File: config.mk
export PLATFORM = asap7
export DESIGN_NAME = sync_fifo_flat
export DESIGN_NICKNAME = d
export VERILOG_FILES = /design/src/rtl/sync_fifo_pkg.sv /design/src/rtl/sync_fifo_if.sv /design/src/rtl/sync_fifo_pointer.sv /design/src/rtl/sync_fifo_ram.sv /design/src/rtl/sync_fifo.sv /design/src/flat_wrapper.sv
export SDC_FILE = /design/constraint.sdc
export NUM_CORES = 1
export LEC_CHECK = 0
export BUFFER_PORTS_ARGS = -buffer_cell BUFx2_ASAP7_75t_R
export CAP_MARGIN = 10
export CORE_ASPECT_RATIO = 1.25
export CORE_UTILIZATION = 55
export CORNER = TC
export CTS_CLUSTER_SIZE = 14
export DETAILED_ROUTE_END_ITERATION = 12
export PLACE_DENSITY = 0.84
export SYNTH_ARGS = -nofsm -noshare
export SYNTH_HDL_FRONTEND = slang
export SYNTH_SLANG_ARGS = --single-unit
File: constraint.sdc
# times in ps, capacitances in fF
create_clock -name clock -period 442 [get_ports clock]
set_input_delay 22.1 -clock clock [delete_from_list [all_inputs] [get_ports clock]]
set_output_delay 22.1 -clock clock [all_outputs]
set_load 1 [all_outputs]
File: src/rtl/sync_fifo_pkg.sv
// rtl/sync_fifo_pkg.sv - shared sizing helpers for the single-clock FIFO
package sync_fifo_pkg;

    // Number of storage entries for a given address width
    function automatic int fifo_depth(input int address_width);
        return 1 << address_width;
    endfunction

    // Pointers carry one extra wrap bit above the memory index
    function automatic int pointer_width(input int address_width);
        return address_width + 1;
    endfunction

endpackage

File: src/rtl/sync_fifo_if.sv
// rtl/sync_fifo_if.sv - push/pop/status bundle between a FIFO and its user
interface sync_fifo_if
    import sync_fifo_pkg::*;
#(
    parameter int DATA_WIDTH    = 8,
    parameter int ADDRESS_WIDTH = 4
) ();

    localparam int PTR_WIDTH = pointer_width(ADDRESS_WIDTH);

    logic                  flush;
    logic [DATA_WIDTH-1:0] write_data;
    logic                  write_increment;
    logic                  full;
    logic                  almost_full;
    logic                  read_increment;
    logic [DATA_WIDTH-1:0] read_data;
    logic                  empty;
    logic                  almost_empty;
    logic [PTR_WIDTH-1:0]  count;
    logic                  clear_errors;
    logic                  overflow;
    logic                  underflow;

    modport master (
        output flush, write_data, write_increment, read_increment, clear_errors,
        input  full, almost_full, read_data, empty, almost_empty, count,
               overflow, underflow
    );

    modport slave (
        input  flush, write_data, write_increment, read_increment, clear_errors,
        output full, almost_full, read_data, empty, almost_empty, count,
               overflow, underflow
    );

endinterface

File: src/rtl/sync_fifo_pointer.sv
// rtl/sync_fifo_pointer.sv - wrap-bit pointer counter with enable and sync clear
module sync_fifo_pointer #(
    parameter int WIDTH = 5
) (
    input  logic             clock,
    input  logic             reset,
    input  logic             clear,
    input  logic             increment,
    output logic [WIDTH-1:0] value
);

    // Roll over naturally at 2^WIDTH; clear wins over increment
    always_ff @(posedge clock or posedge reset) begin
        if (reset) begin
            value <= '0;
        end else if (clear) begin
            value <= '0;
        end else if (increment) begin
            value <= value + 1'b1;
        end
    end

endmodule

File: src/rtl/sync_fifo_ram.sv
// rtl/sync_fifo_ram.sv - dual-port RAM, clocked write and combinational read
module sync_fifo_ram #(
    parameter int DATA_WIDTH    = 8,
    parameter int ADDRESS_WIDTH = 4
) (
    input  logic                     clock,
    input  logic                     write_enable,
    input  logic [ADDRESS_WIDTH-1:0] write_address,
    input  logic [DATA_WIDTH-1:0]    write_data,
    input  logic [ADDRESS_WIDTH-1:0] read_address,
    output logic [DATA_WIDTH-1:0]    read_data
);

    localparam int DEPTH = 1 << ADDRESS_WIDTH;

    logic [DATA_WIDTH-1:0] memory [DEPTH];

    // Storage is never reset so it maps onto plain RAM cells
    always_ff @(posedge clock) begin
        if (write_enable) begin
            memory[write_address] <= write_data;
        end
    end

    assign read_data = memory[read_address];

endmodule

File: src/rtl/sync_fifo.sv
// rtl/sync_fifo.sv - single-clock first-word-fall-through FIFO with status and sticky errors
module sync_fifo
    import sync_fifo_pkg::*;
#(
    parameter int DATA_WIDTH         = 8,
    parameter int ADDRESS_WIDTH      = 4,
    parameter int ALMOST_FULL_LEVEL  = fifo_depth(ADDRESS_WIDTH) - 2,
    parameter int ALMOST_EMPTY_LEVEL = 2
) (
    input  logic        clock,
    input  logic        reset,
    sync_fifo_if.slave  bus
);

    localparam int DEPTH     = fifo_depth(ADDRESS_WIDTH);
    localparam int PTR_WIDTH = pointer_width(ADDRESS_WIDTH);

    localparam logic [PTR_WIDTH-1:0] AF_LEVEL = PTR_WIDTH'(ALMOST_FULL_LEVEL);
    localparam logic [PTR_WIDTH-1:0] AE_LEVEL = PTR_WIDTH'(ALMOST_EMPTY_LEVEL);

    generate
        if (!(ALMOST_EMPTY_LEVEL > 0 &&
              ALMOST_EMPTY_LEVEL < ALMOST_FULL_LEVEL &&
              ALMOST_FULL_LEVEL < DEPTH + 1)) begin : g_bad_levels
            $error("sync_fifo: need 0 < ALMOST_EMPTY_LEVEL < ALMOST_FULL_LEVEL <= DEPTH");
        end
    endgenerate

    logic [PTR_WIDTH-1:0] write_pointer;
    logic [PTR_WIDTH-1:0] read_pointer;
    logic                 write_accept;
    logic                 read_accept;
    logic                 overflow_set;
    logic                 underflow_set;
    logic                 is_full;
    logic                 is_empty;
    logic [PTR_WIDTH-1:0] occupancy;
    logic                 overflow_q;
    logic                 underflow_q;

    // Status comes from registered pointers only, never from this cycle's requests
    always_comb begin
        occupancy = write_pointer - read_pointer;
        is_empty  = (write_pointer == read_pointer);
        is_full   = (write_pointer[ADDRESS_WIDTH-1:0] == read_pointer[ADDRESS_WIDTH-1:0]) &&
                    (write_pointer[ADDRESS_WIDTH] != read_pointer[ADDRESS_WIDTH]);
    end

    // Flush overrides both sides and also suppresses error reporting
    always_comb begin
        write_accept  = bus.write_increment && !is_full  && !bus.flush;
        read_accept   = bus.read_increment  && !is_empty && !bus.flush;
        overflow_set  = bus.write_increment &&  is_full  && !bus.flush;
        underflow_set = bus.read_increment  &&  is_empty && !bus.flush;
    end

    sync_fifo_pointer #(.WIDTH(PTR_WIDTH)) u_write_pointer (
        .clock     (clock),
        .reset     (reset),
        .clear     (bus.flush),
        .increment (write_accept),
        .value     (write_pointer)
    );

    sync_fifo_pointer #(.WIDTH(PTR_WIDTH)) u_read_pointer (
        .clock     (clock),
        .reset     (reset),
        .clear     (bus.flush),
        .increment (read_accept),
        .value     (read_pointer)
    );

    sync_fifo_ram #(
        .DATA_WIDTH    (DATA_WIDTH),
        .ADDRESS_WIDTH (ADDRESS_WIDTH)
    ) u_ram (
        .clock         (clock),
        .write_enable  (write_accept),
        .write_address (write_pointer[ADDRESS_WIDTH-1:0]),
        .write_data    (bus.write_data),
        .read_address  (read_pointer[ADDRESS_WIDTH-1:0]),
        .read_data     (bus.read_data)
    );

    // Sticky error flags; a new error in the clearing cycle keeps the flag set
    always_ff @(posedge clock or posedge reset) begin
        if (reset) begin
            overflow_q  <= 1'b0;
            underflow_q <= 1'b0;
        end else begin
            if (overflow_set) begin
                overflow_q <= 1'b1;
            end else if (bus.clear_errors) begin
                overflow_q <= 1'b0;
            end
            if (underflow_set) begin
                underflow_q <= 1'b1;
            end else if (bus.clear_errors) begin
                underflow_q <= 1'b0;
            end
        end
    end

    assign bus.count        = occupancy;
    assign bus.empty        = is_empty;
    assign bus.full         = is_full;
    assign bus.almost_full  = (occupancy >= AF_LEVEL);
    assign bus.almost_empty = (occupancy <= AE_LEVEL);
    assign bus.overflow     = overflow_q;
    assign bus.underflow    = underflow_q;

endmodule

File: src/flat_wrapper.sv
// flat-port wrapper written by rule: the top's interface ports become plain ports
module sync_fifo_flat import sync_fifo_pkg::*;
#(
    parameter int DATA_WIDTH         = 8,
    parameter int ADDRESS_WIDTH      = 4,
    parameter int ALMOST_FULL_LEVEL  = fifo_depth(ADDRESS_WIDTH) - 2,
    parameter int ALMOST_EMPTY_LEVEL = 2
)
  (clock, reset, bus_flush, bus_write_data, bus_write_increment, bus_read_increment, bus_clear_errors, bus_full, bus_almost_full, bus_read_data, bus_empty, bus_almost_empty, bus_count, bus_overflow, bus_underflow);
  sync_fifo_if #(.DATA_WIDTH(DATA_WIDTH), .ADDRESS_WIDTH(ADDRESS_WIDTH)) bus_i ();
  input  logic clock;
  input  logic reset;
  input wire logic [$bits(bus_i.flush)-1:0] bus_flush;
  input wire logic [$bits(bus_i.write_data)-1:0] bus_write_data;
  input wire logic [$bits(bus_i.write_increment)-1:0] bus_write_increment;
  input wire logic [$bits(bus_i.read_increment)-1:0] bus_read_increment;
  input wire logic [$bits(bus_i.clear_errors)-1:0] bus_clear_errors;
  output wire logic [$bits(bus_i.full)-1:0] bus_full;
  output wire logic [$bits(bus_i.almost_full)-1:0] bus_almost_full;
  output wire logic [$bits(bus_i.read_data)-1:0] bus_read_data;
  output wire logic [$bits(bus_i.empty)-1:0] bus_empty;
  output wire logic [$bits(bus_i.almost_empty)-1:0] bus_almost_empty;
  output wire logic [$bits(bus_i.count)-1:0] bus_count;
  output wire logic [$bits(bus_i.overflow)-1:0] bus_overflow;
  output wire logic [$bits(bus_i.underflow)-1:0] bus_underflow;
  assign bus_i.flush = bus_flush;
  assign bus_i.write_data = bus_write_data;
  assign bus_i.write_increment = bus_write_increment;
  assign bus_i.read_increment = bus_read_increment;
  assign bus_i.clear_errors = bus_clear_errors;
  assign bus_full = bus_i.full;
  assign bus_almost_full = bus_i.almost_full;
  assign bus_read_data = bus_i.read_data;
  assign bus_empty = bus_i.empty;
  assign bus_almost_empty = bus_i.almost_empty;
  assign bus_count = bus_i.count;
  assign bus_overflow = bus_i.overflow;
  assign bus_underflow = bus_i.underflow;
  sync_fifo #(.DATA_WIDTH(DATA_WIDTH), .ADDRESS_WIDTH(ADDRESS_WIDTH), .ALMOST_FULL_LEVEL(ALMOST_FULL_LEVEL), .ALMOST_EMPTY_LEVEL(ALMOST_EMPTY_LEVEL)) u_core (.clock(clock), .reset(reset), .bus(bus_i));
endmodule
# After elaboration in Yosys (flattened, before gate mapping)
# Memories as Yosys holds them, arrays and structs flattened.
# Index checks and enable logic that the tools add are counted.
# word_totals
regBits	12
ramBits	128
in_bits	14
out_inout_bits	19
elab_cells	38
memories	1
# memory_table
memory	words	width	rd	rd_ports_with_merged_regs	write_ports	line_no	text
u_core.u_ram.memory	16	8	1	0	1	sync_fifo_ram.sv:16	logic [DATA_WIDTH-1:0] memory [DEPTH];
# classes
addsub	3
order_cmp	2
eq_ne	3
mux	9
n_reduce_logical	16
# ops
operator	count
5-bit two-way mux	4
5-bit by 1-bit adder with 5-bit output, second input constant	2
1-bit logical AND	9
2-bit nonzero test	4
5-bit == test	1
5-bit by 4-bit >= comparator with 1-bit output, second input constant	1
5-bit by 2-bit less-or-equal comparator with 1-bit output, second input constant	1
1-bit two-way mux	5
5-bit subtractor	1
4-bit == test	1
1-bit logical NOT	3
1-bit inequality test	1

# Depth between registers and ports, before layout
# Gate-level depths: netlist of run 1.
# logic_depth
ltp_word	7
depth_mapped	10

# Cells and area by module
# A second synthesis of run 1 with hierarchy kept.
# hier_totals
hier_cells	792
area_unflattened_um2	104.334
# modules_own_cells
module	n_inst	cells_per_inst	area_per_inst_um2
sync_fifo_ram	1	694	90.454
sync_fifo_pointer	2	26	4.359
sync_fifo	1	46	5.161

# Least setup slack after synthesis of run 1
# Ideal clock, no wire load.
# synth_timing
kind	reg-to-output
startpoint	register u_core.u_read_pointer.value[0]
endpoint	output port bus_almost_full
arrival_ps	324.1
t_required_ps	419.9
path_slack_ps	95.8
stages_incl_launch_ff	10
path_buffers	2
cell_sequence	DFFASRHQNx1 INVx1 BUFx2 BUFx2 AND2x2 FAx1 MAJx2 MAJx2 XNOR2x2 AO21x1
# synth_between
elab_chain_cells	2
# synth_lines
element	line_no	text
from (decl)	sync_fifo_pointer.sv:9	output logic [WIDTH-1:0] value
from (signal assigned)	sync_fifo_pointer.sv:19	value <= value + 1'b1;
5-bit subtractor	sync_fifo.sv:43	occupancy = write_pointer - read_pointer;
net bus_count[4]	flat_wrapper.sv:23	output wire logic [$bits(bus_i.count)-1:0] bus_count;
5-bit by 4-bit >= comparator with 1-bit output	sync_fifo.sv:107	assign bus.almost_full = (occupancy >= AF_LEVEL);
to (decl)	flat_wrapper.sv:19	output wire logic [$bits(bus_i.almost_full)-1:0] bus_almost_full;
# The timed path passes the listed nets, and every way through them passes these cells.

# Worst setup path after layout of run 1
# layout_timing
startpoint	register u_core.u_read_pointer.value[0]
endpoint	output port bus_read_data[5]
# layout_between
elab_chain_cells	1
# layout_lines
element	line_no	text
memory 16 x 8 bit	n/a	
to (decl)	flat_wrapper.sv:20	output wire logic [$bits(bus_i.read_data)-1:0] bus_read_data;
# Every way passes these cells.

==> flow_summary.yaml, run 1 <==
timing:
  rsz0062_at_grt: "yes"
  hold_violations: 0
  worstMarginPinSlew_ps: 190.4
  fin_skew_ps: 4.982
  relSlewSlack_pct: 40.51
  setup_tns_ps: 0
  slew_viol_final: 0
  fmax_mhz: 2317
  fin_crit_sh_pct: 97.62
  period_minus_slack_ps: 431.5
  setup_violations: 0
setup_path:
  cp.arrival_ps: 409
  worstPathMaxFanout: 66
  cp.required_ps: 420
  cp-end-kind: "output pin"
  critPathKind: "register to output pin"
  worst_setup_path_start_kind: "register"
synth:
  synthAdderAreaFrac_pct: 0.4605
  syn_inst: 758
  yosys.area.top_type_share_pct: 36.84
  synth_xor_area_share_pct: 2.403
  syn_area_um2: 101.3
  synth_compound_area_share_pct: 25.64
  synthTopCellsByCount: "AO21x1 (134), DFFHQNx1 (128), NOR2x1 (77)"
  ys_types: 36
  synth_ff_type: "DFFHQNx1"
  synth-simple-area-share_pct: 22.81
  ys_warn_count: 1
  synth_comb_area_leader: "compound AO/OA/AOI/OAI gates"
  synth-seq-cells: 140
  synth_seq_area_share_pct: 41.33
  synth.most_common_cell: "AO21x1"
  yosys.area.top_type: "DFFHQNx1"
  syn_area_per_cell_um2: 0.1337
  yosys-top-cells-area: "DFFHQNx1 (37%), AO21x1 (12%), NOR2x1 (6.6%)"
  async_reset_ff_share_pct: 8.571
drt:
  wl_per_cell_um: 2.236
  post_drt_via_cell_ratio: 7.447
  drcViolationCount: 0
  first_pass_iters: 4
  ant_nets: 0
  wl_mm: 2.028
  vias: 6754
  drt-initial-drc-count: 177
clock_tree:
  root_buffer: "BUFx4"
  htreeDepth: 4
  postCtsSetupBuffers: 0
  cts.path.max_buffers: 2
  cts_buffers: 17
  cts_tree: "built"
  insertion_delay_ps: 85
  clock-sinks: 140
  clk_pin_slew_ps: 16
global_route:
  grt-ovfl-total: 0
  grt_pass1_wl_mm: 3.202
  grt_pass1_vias: 6310
  grt_max_degree: 67
  grtUsageTotal_pct: 10.50
cells_and_area:
  antennaDiodeCount: 0
  fin_nets: 799
  area_growth_pct: 9.498
  drive_above_1_share_pct: 34.00
  final_cells: 907
power:
  leakage_nw: 106.6
  totalPowerFinal_mw: 1.123
  ir_drop_uv: 3839
  p_per_area_mw_per_mm2: 10120
placed_design:
  portBuffers: 32
  place_congestion: 0.5959
  place_inst: 851
  hpwl_mm: 1.298
floorplanning:
  start_util_pct: 56.40
  die_area_um2: 242.8
  die_h_um: 17.17
  io_pins: 33
  core-area_um2: 179.6
  die-width_um: 14.14
  rows: 55
outcome:
  status: "completed"
worst_hold_path:
  hold_class: "input port to register"
job:
  maxCapViolCount: 0
[through the flow]
stage                     setup WS [ps]  cell area [µm²]  util (%)  hold WS, ps
after floorplan                   95.80            101.8         -        25.70
after global placement            77.94            102.0     56.76        48.20
after detailed placement          68.95            102.0     56.76        49.52
after CTS                         4.156            110.8     61.70        1.311
after global routing            -0.1851            110.9     61.76        1.278
final                             10.50            110.9     61.76        5.149
[cell type report]
| class | count | area (µm²) |
|---|---|---|
| fill | 807 | 68.69 |
| multi-input combinational | 523 | 51.99 |
| sequential | 140 | 41.87 |
| clock buffer | 27 | 6.226 |
| timing repair buffer | 68 | 5.205 |
| tap | 110 | 3.208 |
| inverter | 22 | 0.9769 |
| clock inverter | 5 | 0.9331 |
| tie | 12 | 0.5249 |
[kinds of logic (layout without fill, tap and decap cells)]
family,Yosys count,after routing
xor gates and xnor gates,15,15
DFF,140,140
adders and majority gates,3,3
buffers and inverters,94,122
other,1,12
and+or+nand+nor,248,248
AOI/OAI and AO/OA,257,257
[registers in the layout (all words and copies together) (netlist names)]
signal and flops:
u_core.bus.overflow 1, u_core.bus.underflow 1, u_core.u_ram.memory 128, u_core.u_read_pointer.value 5, u_core.u_write_pointer.value 5
[critical path: stages, from the launching register on]
cell,delay [ps]
DFFASRHQNx1,72
BUFx4,71
OA211x2,74
OR3x1,29
AO32x1,33
BUFx2,21
[repair_timing]
action                                 in CTS  in global routing
endpoints found under the hold margin     146                  1
hold buffers                               23                  1
setup endpoints to repair                   1                  3
pin swaps                                   0                  0
resized for setup                           1                  3
[per-layer routing]
| metal | wire, µm | track usage, % | up-vias |
|---|---|---|---|
| M7 | 0 | 0 | - |
| M6 | 0 | 0 | 0 |
| M5 | 32 | 2.147 | 0 |
| M4 | 192 | 3.006 | 38 |
| M3 | 1096 | 22.76 | 409 |
| M2 | 707 | 22.91 | 3710 |
| M1 | - | - | 2597 |
[power by group]
| part | switching, mW | leakage [nW] | internal, mW |
|---|---|---|---|
| Clock | 0.160 | 10.1 | 0.305 |
| Combinational | 0.0944 | 66.9 | 0.116 |
| Sequential | 0.0246 | 29.5 | 0.423 |
| Total | 0.279 | 107 | 0.844 |
[layout by cell type (no fill, tap or decap), types with 5 or more instances in the layout]
| cell type | instances |
|---|---|
| AND3x1 | 11 |
| OA21x2 | 60 |
| AO21x1 | 134 |
| OA211x2 | 7 |
| OAI21x1 | 24 |
| BUFx10 | 18 |
| DFFHQNx1 | 128 |
| BUFx2 | 58 |
| BUFx24 | 5 |
| NOR2x1 | 77 |
| AND4x1 | 8 |
| BUFx3 | 10 |
| INVx1 | 21 |
| XNOR2x2 | 9 |
| AND2x2 | 74 |
| OAI22x1 | 7 |
| TIEHIx1 | 12 |
| DFFASRHQNx1 | 12 |
| NAND2x1 | 60 |
| AO221x1 | 15 |
[path summary, 6_finish.rpt]
kind | from | to | slack, ps | cells past startpoint
min in group asynchronous | reset | u_core.u_read_pointer.value[4] | 13 | 6
max | u_core.u_read_pointer.value[0] | bus_read_data[5] | 10 | 5
min reg2reg | u_core.u_ram.memory[13][6] | u_core.u_ram.memory[13][6] | 51 | 1
max reg2reg | u_core.u_write_pointer.value[2] | u_core.u_ram.memory[9][2] | 55 | 5
max in group asynchronous | reset | u_core.u_write_pointer.value[3] | 403 | 6
min | bus_write_data[4] | u_core.u_ram.memory[0][4] | 5 | 3
No activity file was read; power rests on OpenSTA's default activity.
==> run 2, diff against run 1 <==
- SETUP_SLACK_MARGIN: not set -> 20.0
==> run 2 against run 1 <==
Net effect: critical path depth is the same; critical endpoint unchanged; first-iteration DRC count shrank 9.6%; clock power is essentially flat; count of clock-buffer cells in the layout is the same; register-to-register slack gained 18 ps; fmax grew 1.6%; wire length grew 0.64%; global-route usage is the same.
==> flow_summary.yaml, run 2 (same netlist as run 1, synthesis figures left out) <==
outcome:
  status: "completed"
timing:
  hold_violations: 0
  relSlewSlack_pct: 41.60
  setup_tns_ps: 0
  rsz0062_at_grt: "yes"
  fmax_mhz: 2355
  fin_skew_ps: 4.780
  worstMarginPinSlew_ps: 186.9
  setup_ws_ps: 17.30
  fin_crit_sh_pct: 96.09
  slew_viol_final: 0
  setup_violations: 0
  period_minus_slack_ps: 424.7
job:
  maxCapViolCount: 0
floorplanning:
  io_pins: 33
  die_h_um: 17.17
  rows: 55
  die_area_um2: 242.8
  core-area_um2: 179.6
  start_util_pct: 56.40
  die-width_um: 14.14
cells_and_area:
  largest_register_ffs: 128
  final_area_um2: 111.5
  drive_above_1_share_pct: 34.79
  final_cell_mix: "AO21x1 (134), DFFHQNx1 (128), NOR2x1 (77), AND2x2 (74)"
  area_growth_pct: 10.09
  regMostFlops: "u_core.u_ram.memory"
  fin_nets: 804
  fin_util_pct: 62.09
  largestRegisters: "u_core.u_ram.memory (128), u_core.u_read_pointer.value (5), u_core.u_write_pointer.value (5)"
  final_common_cell: "AO21x1"
  antennaDiodeCount: 0
power:
  p_per_area_mw_per_mm2: 10080
  power_frac_comb_pct: 18.9
  pwr-share-seq_pct: 39.8
  cellInternalPower_mw: 0.8454
  ir_drop_uv: 3849
  clkPwrFrac_pct: 41.3
  leakage_nw: 108.0
  swShare_pct: 24.82
  p_sw_mw: 0.2792
drt:
  ant_nets: 0
  first_pass_iters: 4
  post_drt_via_cell_ratio: 7.440
  drt-initial-drc-count: 160
  wl_per_cell_um: 2.238
  drcViolationCount: 0
  wl_mm: 2.041
  vias: 6785
clock_tree:
  cts_buffers: 17
  root_buffer: "BUFx4"
  cts_tree: "built"
  clk_pin_slew_ps: 16
  cts.path.max_buffers: 2
  clock-sinks: 140
  htreeDepth: 4
  insertion_delay_ps: 84
setup_path:
  cp-end-kind: "output pin"
  crit_path_max_incr_delay_ps: 74
  critPathKind: "register to output pin"
  cp.required_ps: 420
  worstPathMaxFanout: 66
  worst_setup_path_start_kind: "register"
  crit_start: "u_core.u_read_pointer.value[0]"
  slowest_stage: "OA211x2"
  cp.arrival_ps: 403
  timing.rr.start: "u_core.u_write_pointer.value[3]"
  worstPathCellList: "BUFx5, OA211x2, OR3x1, AO32x1, BUFx2"
  rrSetupSlack_ps: 73
global_route:
  grt_max_degree: 67
  grt_pass1_vias: 6316
  grt-ovfl-total: 0
  grtUsageTotal_pct: 10.50
  grt_pass1_wl_mm: 3.205
placed_design:
  place_congestion: 0.5959
  place_area_um2: 102.0
  hpwl_mm: 1.298
  portBuffers: 32
  dp_slack_ps: 68.95
worst_hold_path:
  hold_class: "input port to register"
  min-delay-start: "bus_write_data[4]"
run 2: power groups by stage:
stage | logic, mW | clock network, mW | registers, mW
after floorplan | 0.175 | 0 | 0.456
final | 0.212 | 0.465 | 0.448
after detailed placement | 0.206 | 0 | 0.459
after CTS | 0.211 | 0.466 | 0.448
after global routing | 0.222 | 0.479 | 0.449
after global placement | 0.203 | 0 | 0.458
run 2: metal layers:
metal	vias to the layer above	global-route usage [%]	routed length, µm
M1	2607	-	-
M7	-	0	0
M4	41	3.006	195
M3	394	22.76	1108
M6	0	0	0
M2	3741	22.91	706
M5	2	2.147	30
run 2: final timing paths:
kind,end,cells past startpoint
hold / removal,u_core.u_ram.memory[0][4],3
min in group asynchronous,u_core.u_read_pointer.value[4],6
setup reg to reg,u_core.u_ram.memory[9][2],5
max in group asynchronous,u_core.u_write_pointer.value[3],6
setup / recovery,bus_read_data[5],5
hold reg to reg,u_core.u_ram.memory[13][6],1
run 2: final cells by class:
cell class,instances,area [µm²]
multi-input combinational,523,52.01
fill,802,68.09
inverter,22,1.006
timing repair buffer,73,5.759
tie,12,0.5249
clock buffer,27,6.226
clock inverter,5,0.9331
sequential,140,41.87
tap,110,3.208
run 2: stage by stage:
step / std cells / power [mW] / hold WS, ps
3_5_place_dp: 851 / 0.6643 / 49.52
2_1_floorplan: 769 / 0.6311 / 25.70
3_3_place_gp: 851 / 0.6611 / 48.20
6_report: 912 / 1.125 / 4.385
5_1_grt: 912 / 1.150 / 1.278
4_1_cts: 906 / 1.125 / 1.311
run 2: what timing repair did:
item                                    in CTS  in global routing
hold endpoints to repair                   146                  1
gates resized for setup                      6                  6
endpoints found under the setup margin       6                 10
setup buffers                                0                  5
pin swaps                                    0                  1
hold buffers                                23                  1
run 2: worst max-delay path, delay by kind of cell, from the launching register on:
kind	cells	cell delay, ps
compound gates	2	107
buf+inv	2	78
flops	1	73
simple gates	1	29
